$ cat config.mk
export PLATFORM = asap7
export DESIGN_NAME = fifo_uart_tx_flat
export DESIGN_NICKNAME = d
export VERILOG_FILES = /design/src/rtl/fifo_uart_tx_if.sv /design/src/rtl/fifo_uart_tx.sv /design/src/flat_wrapper.sv
export SDC_FILE = /design/constraint.sdc
export NUM_CORES = 1
export LEC_CHECK = 0
export BUFFER_PORTS_ARGS = -buffer_cell BUFx2_ASAP7_75t_R
export CORE_ASPECT_RATIO = 1.4
export CORE_MARGIN = 0.75
export CORE_UTILIZATION = 59
export CORNER = TC
export CTS_CLUSTER_DIAMETER = 30
export DETAILED_ROUTE_END_ITERATION = 16
export GPL_TIMING_DRIVEN = 1
export PLACE_DENSITY = 0.81
export SETUP_SLACK_MARGIN = 50.0
export SYNTH_ARGS = -nofsm -noshare
export SYNTH_HDL_FRONTEND = slang
export SYNTH_SLANG_ARGS = --single-unit
$ cat constraint.sdc
# times in ps, capacitances in fF
create_clock -name clk -period 360 [get_ports clk]
set_input_delay 54 -clock clk [delete_from_list [all_inputs] [get_ports clk]]
set_output_delay 54 -clock clk [all_outputs]
set_load 2 [all_outputs]
$ cat src/rtl/fifo_uart_tx_if.sv
// FIFO-side and serial-side signals of the FIFO-draining UART transmitter.
// master drives the FIFO status/data and enable; slave is the transmitter.
interface fifo_uart_tx_if #(
  parameter int DATA_WIDTH = 8
);
  logic                  tx_en;
  logic                  fifo_empty;
  logic [DATA_WIDTH-1:0] fifo_rdata;
  logic                  fifo_rd_en;
  logic                  tx;
  logic                  tx_busy;
  logic                  tx_done_tick;

  modport master (
    output tx_en, fifo_empty, fifo_rdata,
    input  fifo_rd_en, tx, tx_busy, tx_done_tick
  );

  modport slave (
    input  tx_en, fifo_empty, fifo_rdata,
    output fifo_rd_en, tx, tx_busy, tx_done_tick
  );
endinterface

$ cat src/rtl/fifo_uart_tx.sv
// UART transmitter that pops one FIFO word per frame and serialises it:
// start bit, DATA_WIDTH data bits LSB first, STOP_BITS stop bits.
module fifo_uart_tx #(
  parameter int DATA_WIDTH   = 8,
  parameter int CLKS_PER_BIT = 868,
  parameter int STOP_BITS    = 1
) (
  input logic          clk,
  input logic          reset,
  fifo_uart_tx_if.slave bus
);
  localparam int TW = $clog2(CLKS_PER_BIT);
  localparam int BW = $clog2(DATA_WIDTH + 1);

  localparam logic [TW-1:0] TICK_LAST = TW'(CLKS_PER_BIT - 1);
  localparam logic [TW-1:0] TICK_PRE  = TW'(CLKS_PER_BIT - 2);
  localparam logic [BW-1:0] LAST_DATA = BW'(DATA_WIDTH - 1);
  localparam logic [BW-1:0] LAST_STOP = BW'(STOP_BITS - 1);

  typedef enum logic [1:0] {IDLE, START, DATA, STOP} state_t;

  state_t                state;
  logic [TW-1:0]         tick;
  logic [BW-1:0]         bit_cnt;
  logic [DATA_WIDTH-1:0] shreg;
  logic [DATA_WIDTH-1:0] shifted;
  logic                  tx_q;
  logic                  busy_q;
  logic                  done_q;
  logic                  pop;
  logic                  tick_last;

  // Pop is combinational so the word under the read pointer is captured in the same cycle.
  assign pop       = (state == IDLE) && bus.tx_en && !bus.fifo_empty && !reset;
  assign tick_last = (tick == TICK_LAST);
  assign shifted   = shreg >> 1;

  assign bus.fifo_rd_en   = pop;
  assign bus.tx           = tx_q;
  assign bus.tx_busy      = busy_q;
  assign bus.tx_done_tick = done_q;

  always_ff @(posedge clk) begin
    if (reset) begin
      state   <= IDLE;
      tick    <= '0;
      bit_cnt <= '0;
      shreg   <= '0;
      tx_q    <= 1'b1;
      busy_q  <= 1'b0;
      done_q  <= 1'b0;
    end else begin
      done_q <= 1'b0;
      case (state)
        IDLE: begin
          if (pop) begin
            shreg  <= bus.fifo_rdata;
            tx_q   <= 1'b0;
            busy_q <= 1'b1;
            tick   <= '0;
            state  <= START;
          end
        end
        START: begin
          if (tick_last) begin
            tick    <= '0;
            bit_cnt <= '0;
            tx_q    <= shreg[0];
            state   <= DATA;
          end else begin
            tick <= tick + 1'b1;
          end
        end
        DATA: begin
          if (tick_last) begin
            tick  <= '0;
            shreg <= shifted;
            if (bit_cnt == LAST_DATA) begin
              bit_cnt <= '0;
              tx_q    <= 1'b1;
              state   <= STOP;
            end else begin
              bit_cnt <= bit_cnt + 1'b1;
              tx_q    <= shifted[0];
            end
          end else begin
            tick <= tick + 1'b1;
          end
        end
        STOP: begin
          // Registered done pulse: raise it one cycle early so it lands on the final stop cycle.
          if (tick == TICK_PRE && bit_cnt == LAST_STOP) done_q <= 1'b1;
          if (tick_last) begin
            tick <= '0;
            if (bit_cnt == LAST_STOP) begin
              bit_cnt <= '0;
              busy_q  <= 1'b0;
              state   <= IDLE;
            end else begin
              bit_cnt <= bit_cnt + 1'b1;
            end
          end else begin
            tick <= tick + 1'b1;
          end
        end
        default: state <= IDLE;
      endcase
    end
  end
endmodule

$ cat src/flat_wrapper.sv
// flat-port wrapper written by rule: the top's interface ports become plain ports
module fifo_uart_tx_flat 
#(
  parameter int DATA_WIDTH   = 8,
  parameter int CLKS_PER_BIT = 868,
  parameter int STOP_BITS    = 1
)
  (clk, reset, bus_tx_en, bus_fifo_empty, bus_fifo_rdata, bus_fifo_rd_en, bus_tx, bus_tx_busy, bus_tx_done_tick);
  fifo_uart_tx_if #(.DATA_WIDTH(DATA_WIDTH)) bus_i ();
  input logic clk;
  input logic reset;
  input wire logic [$bits(bus_i.tx_en)-1:0] bus_tx_en;
  input wire logic [$bits(bus_i.fifo_empty)-1:0] bus_fifo_empty;
  input wire logic [$bits(bus_i.fifo_rdata)-1:0] bus_fifo_rdata;
  output wire logic [$bits(bus_i.fifo_rd_en)-1:0] bus_fifo_rd_en;
  output wire logic [$bits(bus_i.tx)-1:0] bus_tx;
  output wire logic [$bits(bus_i.tx_busy)-1:0] bus_tx_busy;
  output wire logic [$bits(bus_i.tx_done_tick)-1:0] bus_tx_done_tick;
  assign bus_i.tx_en = bus_tx_en;
  assign bus_i.fifo_empty = bus_fifo_empty;
  assign bus_i.fifo_rdata = bus_fifo_rdata;
  assign bus_fifo_rd_en = bus_i.fifo_rd_en;
  assign bus_tx = bus_i.tx;
  assign bus_tx_busy = bus_i.tx_busy;
  assign bus_tx_done_tick = bus_i.tx_done_tick;
  fifo_uart_tx #(.DATA_WIDTH(DATA_WIDTH), .CLKS_PER_BIT(CLKS_PER_BIT), .STOP_BITS(STOP_BITS)) u_core (.clk(clk), .reset(reset), .bus(bus_i));
endmodule
# Word-level counts from Yosys, hierarchy flattened
# Cells that the tools add are included.
# totals
register_bits	27
input_bits	12
# classes
n_addsub	2
eq_ne	12
mux	29
n_bitwise	1
reduce_logical	19
# op_table
op	count
10-bit equality test, second input constant	2
10-bit two-way mux	2
4-bit two-way mux	5
10-bit one-hot mux with 2 select lines	1
8-bit two-way mux	2
8-bit one-hot mux with 2 select lines	1
2-bit two-way mux	6
4-bit one-hot mux with 3 select lines	1
4-bit AND reduction	3
10-bit by 1-bit adder with 10-bit output, second input constant	1
2-bit by 1-bit != test with 1-bit output, second input constant	5
1-bit two-way mux	8
2-bit one-hot mux with 4 select lines	1
6-bit AND reduction	1
3-bit nonzero test	2
4-bit by 1-bit adder with 4-bit output, second input constant	1
2-bit equality test, second input constant	2
4-bit by 3-bit equality test with 1-bit output, second input constant	1
1-bit logical AND	4
4-bit zero test	1
2-bit nonzero test	2
1-bit one-hot mux with 3 select lines	1
3-bit AND reduction	1
3-bit OR reduction	1
other kinds (7)	8

# Logic depth before layout (Yosys ltp)
# Gate-level depths: netlist of run 1.
# logic_depth
ltp_word	6
mapped_depth	7
ltp_nobuf	5

# Worst setup path before layout of run 1
# OpenSTA, ideal clock, no wires.
# synth_timing
path_type	register to register
from	register u_core.tick[0]
to	register u_core.tick[9]
setup_time_ps	14.7
arrival_time_ps	254.6
t_required_ps	345.3
setup_slack_ps	90.7
stages_incl_launch_ff	6
synth_period_minus_slack_ps	269.3
cell_sequence	DFFHQNx1 OR4x1 OR4x1 OR4x1 XNOR2x1 AND2x4
# synth_via
elab_chain_len	3
# synth_rtl
element	line	rtl
from (decl)	fifo_uart_tx.sv:23	logic [TW-1:0] tick;
from (signal assigned)	fifo_uart_tx.sv:71	tick <= tick + 1'b1;
from (signal assigned)	fifo_uart_tx.sv:87	tick <= tick + 1'b1;
from (signal assigned)	fifo_uart_tx.sv:103	tick <= tick + 1'b1;
10-bit by 1-bit adder with 10-bit output or 10-bit equality test (tied branches)	--	
10-bit two-way mux *	fifo_uart_tx.sv:65, fifo_uart_tx.sv:75, fifo_uart_tx.sv:93	
10-bit one-hot mux with 2 select lines *	fifo_uart_tx.sv:54	case (state)
# Every way passes the cells marked *; elsewhere a longest branch is shown, timed or not.
# A chain may end at the register's enable or synchronous reset.

# Worst setup path after layout of run 1
# Ends and elaborated chain as after synthesis.

==> flow_summary_export.csv, run 1 <==
group,metric,value,unit
logic_synthesis,ys_async_sr_fraction,0,%
cells_and_area,n_antenna_cell,0,
sta,slew_violations,0,
die,rows,27,
die,die_y,8.97,um
cells_and_area,drive_above_1_share,29.5,%
power,p_leak,23.8,nW
placed_design,dp_hpwl,344,um
routing,drtAntennaViolNets,0,
worst_setup_path,cpMaxStageDelayCell,"DFFHQNx1",
clocking,cts_tree,"done",
power,finalPower,193,uW
logic_synthesis,yosysWarnings,1,
logic_synthesis,syn_inst,192,
sta,fin_crit,299,ps
worst_setup_path,worst-endpoint-required,401,ps
min_path,hp-start,"bus_fifo_rdata[7]",
min_path,hold_depth,3,
die,core_area,38.6,um2
clocking,insertion_delay,53,ps
placed_design,place_congestion,0.513,
clocking,cts-htree-levels,1,
sta,final_hold_viol_count,0,
run,maxCapViolCount,0,
worst_setup_path,cp_max_fo,7,
worst_setup_path,startpoint_type,"flop",
worst_setup_path,crit_start,"u_core.tick[0]",
routing,wirelength_m2,159,um
worst_setup_path,path_common_cell,"OR4x1",
power,cellPowerDensity,7060,mW/mm2
worst_setup_path,end_kind,"flop",
worst_setup_path,r2r-start,"u_core.tick[0]",
clocking,cts_buffers,3,
routing,drt-total-wl,464,um
die,fp.dieW,6.83,um
logic_synthesis,synth_nets,204,
logic_synthesis,syn_avg_cell_area,0.122,um2
sta,rsz0062_at_grt,"no",
global_route,grtUsageTotal,9.66,%
cells_and_area,areaGrowthSynthToFinish,16.5,%
sta,fmax,3.35,GHz
die,start_util,60.9,%
die,die-area,61.3,um2
routing,first_iter_violations,69,
logic_synthesis,ys_dominant_reg_cell,"DFFHQNx1",
logic_synthesis,synth_seq_area_share,33.5,%
sta,final.setup_skew,6.44,ps
clocking,clkTransAtPathRegs,50,ps
power,vdd_ir_drop_max,0.00372,V
die,pin_count,16,
routing,dr.pass1.iters,3,
sta,setup_tns,0,ps
worst_setup_path,path_class,"flop to flop",
logic_synthesis,syn_area,23.5,um2
sta,maxSlewHeadroom,71.3,%
placed_design,io_buffers,15,
logic_synthesis,ys_types,29,
cells_and_area,fin_nets,230,
routing,drc,0,
cells_and_area,n_fill_cell,194,
routing,vias,1876,
routing,viasPerCell,6.92,
worst_setup_path,rrSetupSlack,61,ps
sta,setup_viol,0,
clocking,cts_hold_buf,0,
placed_design,dp_slack,64.1,ps
worst_setup_path,crit_chain,"OR4x1, OR4x1, OR4x1, XNOR2x1, AND2x4",
worst_setup_path,cp.arrival,339,ps
min_path,min_path_type,"input pin to flop",
global_route,grt_pass1_wl,751,um
global_route,grt_max_degree,18,
clocking,clkSinkCount,27,
routing,wl_m4,28,um
sta,setup_slack,61.3,ps
routing,m3_length,265,um
global_route,gr-total-overflow,0,
routing,wl_per_cell,1.71,um
sta,worst_pin_slew,91.9,ps
sta,final.period_utilization,83.0,%
worst_setup_path,reg2regPathDepth,5,
clocking,cts.path.max_buffers,2,
logic_synthesis,ys_ff_latch,27,
global_route,first_global_vias,1807,
clocking,cts_root_buffer,"BUFx2",
status,status,"finished, final reports clean",
worst_setup_path,crit_path_max_incr_delay,84,ps
## power by group
part           switching (mW)  internal [mW]  leakage [nW]
Combinational          0.0245         0.0213          17.2
Sequential            0.00360         0.0960          6.02
Clock                  0.0275         0.0203         0.512
## layer usage
metal / global-route usage (%) / share of wire, % / vias up
M7: 0 / 0 / -
M6: 0 / 0 / 0
M5: 1.85 / 2.2 / 0
M4: 1.47 / 6.0 / 16
M3: 22.6 / 57 / 102
M2: 19.9 / 34 / 1027
M1: - / - / 731
## logic make-up (layout without fill, tap and decap cells)
| kind of cell | after synthesis | count (layout) | synth area share, % |
|---|---|---|---|
| DFF | 27 | 27 | 33.5 |
| xor gates and xnor gates | 2 | 2 | 1.43 |
| AOI/OAI and AO/OA | 58 | 58 | 29.4 |
| buffers and inverters | 36 | 61 | 7.82 |
| and+or+nand+nor | 69 | 69 | 27.9 |
## synth_stat cells, types with 2 or more instances
cell type | count | area share (%)
AND2x2 | 4 | 1.5
AND3x1 | 14 | 5.2
AND4x1 | 3 | 1.3
AND5x1 | 2 | 0.99
AO21x1 | 18 | 6.7
AO31x2 | 2 | 2.0
AOI211x1 | 5 | 3.7
AOI21x1 | 10 | 5.0
AOI221x1 | 3 | 2.6
BUFx2 | 9 | 2.8
DFFHQNx1 | 27 | 33
INVx1 | 27 | 5.0
NAND2x1 | 10 | 3.7
NOR2x1 | 9 | 3.3
OA211x2 | 5 | 2.5
OA21x2 | 10 | 4.3
OAI21x1 | 3 | 1.5
OR2x2 | 2 | 0.74
OR3x1 | 9 | 3.3
OR4x1 | 9 | 3.9
OR4x2 | 2 | 0.99
OR5x1 | 2 | 0.99
## placed cells by master (no fill, tap or decap)
cell type   n
AO31x2      2
AND2x4      1
AOI221x1    3
DFFHQNx2    1
OA211x2     5
OR3x1       9
BUFx2      18
OR5x1       2
BUFx10      1
OR4x1       9
XNOR2x2     1
OA21x2     10
NOR2x1      9
AND4x1      3
AND5x1      2
AO32x1      1
OR2x2       2
AO21x1     18
BUFx6f      1
INVx1      27
OR2x4       1
NAND3x1     1
OAI21x1     3
AND3x1     14
DFFHQNx1   26
AO221x1     1
NAND2x1     9
AOI21x1    10
BUFx3      14
AND2x2      4
AOI211x1    5
XNOR2x1     1
NAND2x2     1
OR4x2       2
## worst max-delay path, delay by kind of cell, from the launching register on
kind | cells | cell delay [ps]
simple gates | 4 | 185
xor+xnor | 1 | 16
flops | 1 | 84
## cell type report
class / instances / area [um2] / area share [%]
Multi-Input combinational cell: 129 / 13.9 / 50.6
Sequential cell: 27 / 7.89 / 28.8
Timing Repair Buffer: 30 / 2.46 / 9.00
Tap cell: 54 / 1.57 / 5.75
Inverter: 27 / 1.18 / 4.31
Clock buffer: 4 / 0.423 / 1.54
## per-stage QoR
| step | hold WS, ps | util (%) | area [um2] | cells |
|---|---|---|---|---|
| 2_1_floorplan | 56.1 | - | 23.5 | 192 |
| 3_3_place_gp | 58.8 | 66.8 | 25.8 | 255 |
| 3_5_place_dp | 58.7 | 66.8 | 25.8 | 255 |
| 4_1_cts | 18.1 | 68.4 | 26.4 | 260 |
| 5_1_grt | 17.5 | 71.0 | 27.4 | 271 |
| 6_report | 17.0 | 71.0 | 27.4 | 271 |
## sequential cells by signal (all words and copies together), names as in the netlist
signal / count
u_core.tick: 10
u_core.shreg: 8
u_core.bit_cnt: 4
u_core.state: 2
u_core.bus.tx: 1
u_core.bus.tx_busy: 1
u_core.bus.tx_done_tick: 1
## repair_timing
action                                  CTS  global route
pin swaps                                 1             0
gates resized for setup                   3             2
cloned                                    0             0
setup buffers                             1            11
endpoints found under the setup margin    1             1
## worst paths after layout
path                                   endpoint
worst max-delay path             u_core.tick[9]
worst min-delay path            u_core.shreg[7]
worst max register to register   u_core.tick[9]
worst min register to register  u_core.shreg[4]
No activity file was read; power rests on OpenSTA's default activity.
==> run 2, diff against run 1 <==
--- a/config.mk
+++ b/config.mk
@@ -8,12 +8,12 @@
 export BUFFER_PORTS_ARGS = -buffer_cell BUFx2_ASAP7_75t_R
 export CORE_ASPECT_RATIO = 1.4
 export CORE_MARGIN = 0.75
-export CORE_UTILIZATION = 59
+export CORE_UTILIZATION = 53
 export CORNER = TC
 export CTS_CLUSTER_DIAMETER = 30
 export DETAILED_ROUTE_END_ITERATION = 16
 export GPL_TIMING_DRIVEN = 1
-export PLACE_DENSITY = 0.81
+export PLACE_DENSITY = 0.77
 export SETUP_SLACK_MARGIN = 50.0
 export SYNTH_ARGS = -nofsm -noshare
 export SYNTH_HDL_FRONTEND = slang
==> constraint.sdc (replaced) <==
# times in ps, capacitances in fF
create_clock -name clk -period 270 [get_ports clk]
set_input_delay 40.5 -clock clk [delete_from_list [all_inputs] [get_ports clk]]
set_output_delay 40.5 -clock clk [all_outputs]
set_load 2 [all_outputs]
==> flow_summary_export.csv, run 2 (synthesis results as in run 1) <==
group,metric,value,unit
power,cellPowerDensity,8380,mW/mm2
clocking,cts_root_buffer,"BUFx2",
sta,setup_tns,0,ps
worst_setup_path,r2r-start,"u_core.state[0]",
routing,vias,1995,
worst_setup_path,cpMaxStageDelayCell,"DFFHQNx1",
placed_design,place_congestion,0.541,
run,maxCapViolCount,0,
power,finalPower,255,uW
worst_setup_path,worst-path-buf-inv,2,
placed_design,io_buffers,15,
cells_and_area,stdcell_count,297,
global_route,grt_max_degree,15,
die,start_util,55.4,%
sta,fmax,3.80,GHz
min_path,min_to,"u_core.bit_cnt[1]",
sta,maxSlewHeadroom,81.4,%
sta,setup_slack,7.18,ps
placed_design,place_inst,265,
min_path,min_path_type,"input pin to flop",
sta,rsz0062_at_grt,"yes",
die,fp.dieW,7.13,um
global_route,first_global_vias,1818,
die,die_y,9.38,um
sta,setup_viol,0,
placed_design,dp_slack,17.2,ps
sta,fin_crit,263,ps
clocking,cts-htree-levels,1,
cells_and_area,regMostFlops,"u_core.tick",
worst_setup_path,worst-endpoint-required,309,ps
routing,drtAntennaViolNets,0,
worst_setup_path,end_kind,"flop",
sta,final.period_utilization,97.3,%
global_route,grt_pass1_wl,796,um
cells_and_area,fin_nets,254,
routing,drt-total-wl,501,um
sta,final_hold_viol_count,0,
placed_design,dp_hpwl,342,um
die,die-area,66.9,um2
routing,drc,0,
sta,worst_pin_slew,59.5,ps
worst_setup_path,crit_path_max_incr_delay,67,ps
worst_setup_path,path_delay_family,"simple AND/OR/NAND/NOR gates",
cells_and_area,layout_common_cells,"35 x BUFx3, 27 x DFFHQNx1, 24 x INVx1",
worst_setup_path,path_class,"flop to flop",
worst_setup_path,rrSetupSlack,7,ps
sta,slew_violations,0,
die,core_area,42.5,um2
worst_setup_path,cp.arrival,302,ps
cells_and_area,largest_reg_flops,10,
worst_setup_path,cp_max_fo,13,
worst_setup_path,reg2regPathDepth,6,
clocking,clkSinkCount,27,
power,vdd_ir_drop_max,0.00425,V
worst_setup_path,crit_chain,"BUFx6f, BUFx3, AND2x2, OR4x1, AND3x2, AND3x1",
sta,final.setup_skew,5.63,ps
clocking,clkTransAtPathRegs,47,ps
cells_and_area,fin_area,30.5,um2
worst_setup_path,startpoint_type,"flop",
routing,dr.pass1.iters,2,
die,pin_count,16,
min_path,hp-start,"reset",
cells_and_area,areaGrowthSynthToFinish,29.6,%
cells_and_area,top_regs,"u_core.tick: 10 flops, u_core.shreg: 8 flops, u_core.bit_cnt: 4 flops",
placed_design,dpl-instance-area,26.8,um2
clocking,insertion_delay,52,ps
die,rows,28,
routing,viasPerCell,6.72,
sta,holdWs,6.49,ps
cells_and_area,layout_commonest_cell,"BUFx3",
status,status,"finished, final reports clean",
global_route,grtUsageTotal,9.13,%
clocking,cts_buffers,3,
routing,first_iter_violations,34,
cells_and_area,n_antenna_cell,0,
routing,wl_per_cell,1.69,um
cells_and_area,drive_above_1_share,41.1,%
power,p_leak,29.4,nW
clocking,cts.path.max_buffers,2,
clocking,cts_tree,"done",
global_route,gr-total-overflow,0,
min_path,hold_depth,2,
cells_and_area,finalCoreUtilization,71.7,%
worst_setup_path,reg2reg_to,"u_core.tick[2]",
-- run 2: repair_timing --
item	4_1_cts	5_1_grt
endpoints found under the setup margin	26	26
endpoints found under the hold margin	0	0
gates cloned	1	0
setup buffers	17	10
pin swaps	13	15
hold buffers	0	0
resized for setup	13	5
-- run 2: layout make-up --
cell class / count / area, um2
Clock buffer: 4 / 0.292
Fill cell: 206 / 12.0
Multi-Input combinational cell: 130 / 14.7
Timing Repair Buffer: 53 / 4.67
Inverter: 27 / 1.27
Sequential cell: 27 / 7.87
Tap cell: 56 / 1.63
-- run 2: how the worst max path moves through the flow --
stage	start	end	slack (ps)	cells after the start
2_1_floorplan	u_core.tick[0]	u_core.tick[9]	4	5
3_3_place_gp	u_core.tick[2]	u_core.tick[9]	18	5
3_5_place_dp	u_core.tick[1]	u_core.tick[9]	17	5
4_1_cts	u_core.state[0]	bus_fifo_rd_en	8	5
5_1_grt	u_core.state[0]	bus_fifo_rd_en	-0.9	5
6_report	u_core.state[0]	u_core.tick[2]	7	6
-- run 2: routing by layer --
layer / track usage, % / vias up / wire length (um)
M7: 0 / - / 0
M6: 0 / 0 / 0
M5: 2.59 / 0 / 10
M4: 1.66 / 12 / 40
M3: 19.8 / 107 / 274
M2: 19.8 / 1094 / 177
M1: - / 782 / -
-- run 2: report_power, final --
group          total (mW)  switching, mW  internal (mW)  leakage, nW
clock network      0.0510         0.0358         0.0152        0.273
registers           0.132        0.00385          0.128         5.97
logic              0.0723         0.0365         0.0358         23.2
==> run 3, diff against run 2 <==
--- a/config.mk
+++ b/config.mk
@@ -10,6 +10,7 @@
 export CORE_MARGIN = 0.75
 export CORE_UTILIZATION = 53
 export CORNER = TC
+export CTS_BUF_LIST = BUFx16f_ASAP7_75t_R
 export CTS_CLUSTER_DIAMETER = 30
 export DETAILED_ROUTE_END_ITERATION = 16
 export GPL_TIMING_DRIVEN = 1
==> flow_summary_export.csv, run 3 (synthesis results as in run 1) <==
group,metric,value,unit
worst_setup_path,cpMaxStageDelayCell,"DFFHQNx1",
clocking,clkSinkCount,27,
clocking,clkTransAtPathRegs,12,ps
power,p_clk_share,36.7,%
worst_setup_path,worst-endpoint-required,297,ps
cells_and_area,regMostFlops,"u_core.tick",
power,p_int,245,uW
die,core_area,42.5,um2
global_route,grt_pass1_wl,841,um
sta,rsz0062_at_grt,"yes",
global_route,gr-total-overflow,0,
die,die_y,9.38,um
clocking,cts.path.max_buffers,2,
run,maxCapViolCount,0,
global_route,first_global_vias,1876,
sta,fmax,4.00,GHz
routing,drtAntennaViolNets,0,
status,status,"finished, final reports clean",
power,p_leak,30.9,nW
worst_setup_path,crit_chain,"OR4x1, OR4x1, OR4x1, XNOR2x1, AND2x4",
cells_and_area,layout_common_cells,"27 x DFFHQNx1, 26 x INVx1, 26 x BUFx3",
cells_and_area,layout_commonest_cell,"DFFHQNx1",
worst_setup_path,startpoint_type,"flop",
die,pin_count,16,
sta,fin_crit,250,ps
routing,drc,0,
power,vdd_ir_drop_max,0.00782,V
routing,dr.pass1.iters,2,
cells_and_area,fin_area,31.2,um2
die,start_util,55.4,%
worst_setup_path,path_class,"flop to flop",
sta,slew_violations,0,
worst_setup_path,cp_max_fo,5,
power,pwr-share-seq,40.9,%
min_path,min_path_type,"input pin to flop",
cells_and_area,largest_reg_flops,10,
power,combinationalPowerShare,22.4,%
cells_and_area,top_regs,"u_core.tick: 10 flops, u_core.shreg: 8 flops, u_core.bit_cnt: 4 flops",
global_route,grtUsageTotal,9.89,%
cells_and_area,n_antenna_cell,0,
placed_design,dp_slack,17.2,ps
worst_setup_path,cp.arrival,278,ps
clocking,cts-htree-levels,1,
sta,final_hold_viol_count,0,
die,rows,28,
placed_design,dp_hpwl,342,um
worst_setup_path,path_common_cell,"OR4x1",
clocking,cts_tree,"done",
clocking,insertion_delay,38,ps
cells_and_area,fin_nets,251,
routing,drt-total-wl,537,um
power,switchingPower,83.6,uW
routing,vias,2004,
sta,final.setup_skew,2.20,ps
sta,worst_pin_slew,58.4,ps
sta,maxSlewHeadroom,81.7,%
clocking,cts_root_buffer,"BUFx16f",
sta,setup_slack,19.7,ps
placed_design,io_buffers,15,
routing,viasPerCell,6.82,
worst_setup_path,end_kind,"flop",
power,p_sw_share,25.4,%
sta,setup_tns,0,ps
sta,final.period_utilization,92.7,%
clocking,cts_buffers,3,
cells_and_area,areaGrowthSynthToFinish,32.6,%
power,cellPowerDensity,10500,mW/mm2
die,die-area,66.9,um2
cells_and_area,drive_above_1_share,39.1,%
die,fp.dieW,7.13,um
sta,holdWs,29.5,ps
routing,wl_per_cell,1.83,um
placed_design,dpl-instance-area,26.8,um2
placed_design,place_congestion,0.541,
sta,setup_viol,0,
routing,first_iter_violations,62,
global_route,grt_max_degree,15,
worst_setup_path,crit_path_max_incr_delay,62,ps
[run 3: cell type report]
class	count	area (um2)
clock buffers	3	0.962
clock inverters	1	0.0437
fillers	205	11.3
inverters	27	1.25
multi-input cells	130	14.8
flip-flops and latches	27	7.87
well taps	56	1.63
repair buffers	50	4.62
[run 3: path summary, 6_finish.rpt]
check             cells after the start               from               to  slack [ps]
setup / recovery                      5     u_core.tick[2]   u_core.tick[9]          20
hold / removal                        3  bus_fifo_rdata[7]  u_core.shreg[7]          29
setup reg to reg                      5     u_core.tick[2]   u_core.tick[9]          20
hold reg to reg                       1    u_core.shreg[4]  u_core.shreg[4]          59
[run 3: stage by stage]
| stage | util (%) | cells | total power [mW] |
|---|---|---|---|
| 6_report | 73.4 | 294 | 0.329 |
| 5_1_grt | 73.4 | 294 | 0.335 |
| 4_1_cts | 72.3 | 291 | 0.324 |
| 3_5_place_dp | 63.0 | 265 | 0.197 |
| 3_3_place_gp | 63.0 | 265 | 0.196 |
| 2_1_floorplan | - | 192 | 0.186 |
[run 3: power by group through the flow]
stage / Clock [mW] / Sequential [mW] / Combinational [mW]
4_1_cts: 0.120 / 0.134 / 0.0700
2_1_floorplan: 0 / 0.137 / 0.0490
3_5_place_dp: 0 / 0.138 / 0.0588
5_1_grt: 0.125 / 0.134 / 0.0763
6_report: 0.121 / 0.134 / 0.0737
3_3_place_gp: 0 / 0.138 / 0.0583
[run 3: routing by layer]
layer | up-vias | track usage, % | routed length, um
M2 | 1085 | 19.7 | 178
M3 | 130 | 22.7 | 296
M5 | 0 | 2.78 | 14
M7 | - | 0 | 0
M1 | 776 | - | -
M4 | 13 | 2.04 | 47
M6 | 0 | 0 | 0
[run 3: critical path, delay by kind of cell, from the launching register on]
kind	cells	cell delay, ps
and+or+nand+nor	4	160
DFF	1	62
xor gates and xnor gates	1	17
[run 3: timing repair]
item	CTS	global route
hold buffers	0	0
setup buffers	21	3
pin swaps	17	7
resized for setup	17	7
cloned	1	0
endpoints found under the setup margin	22	27
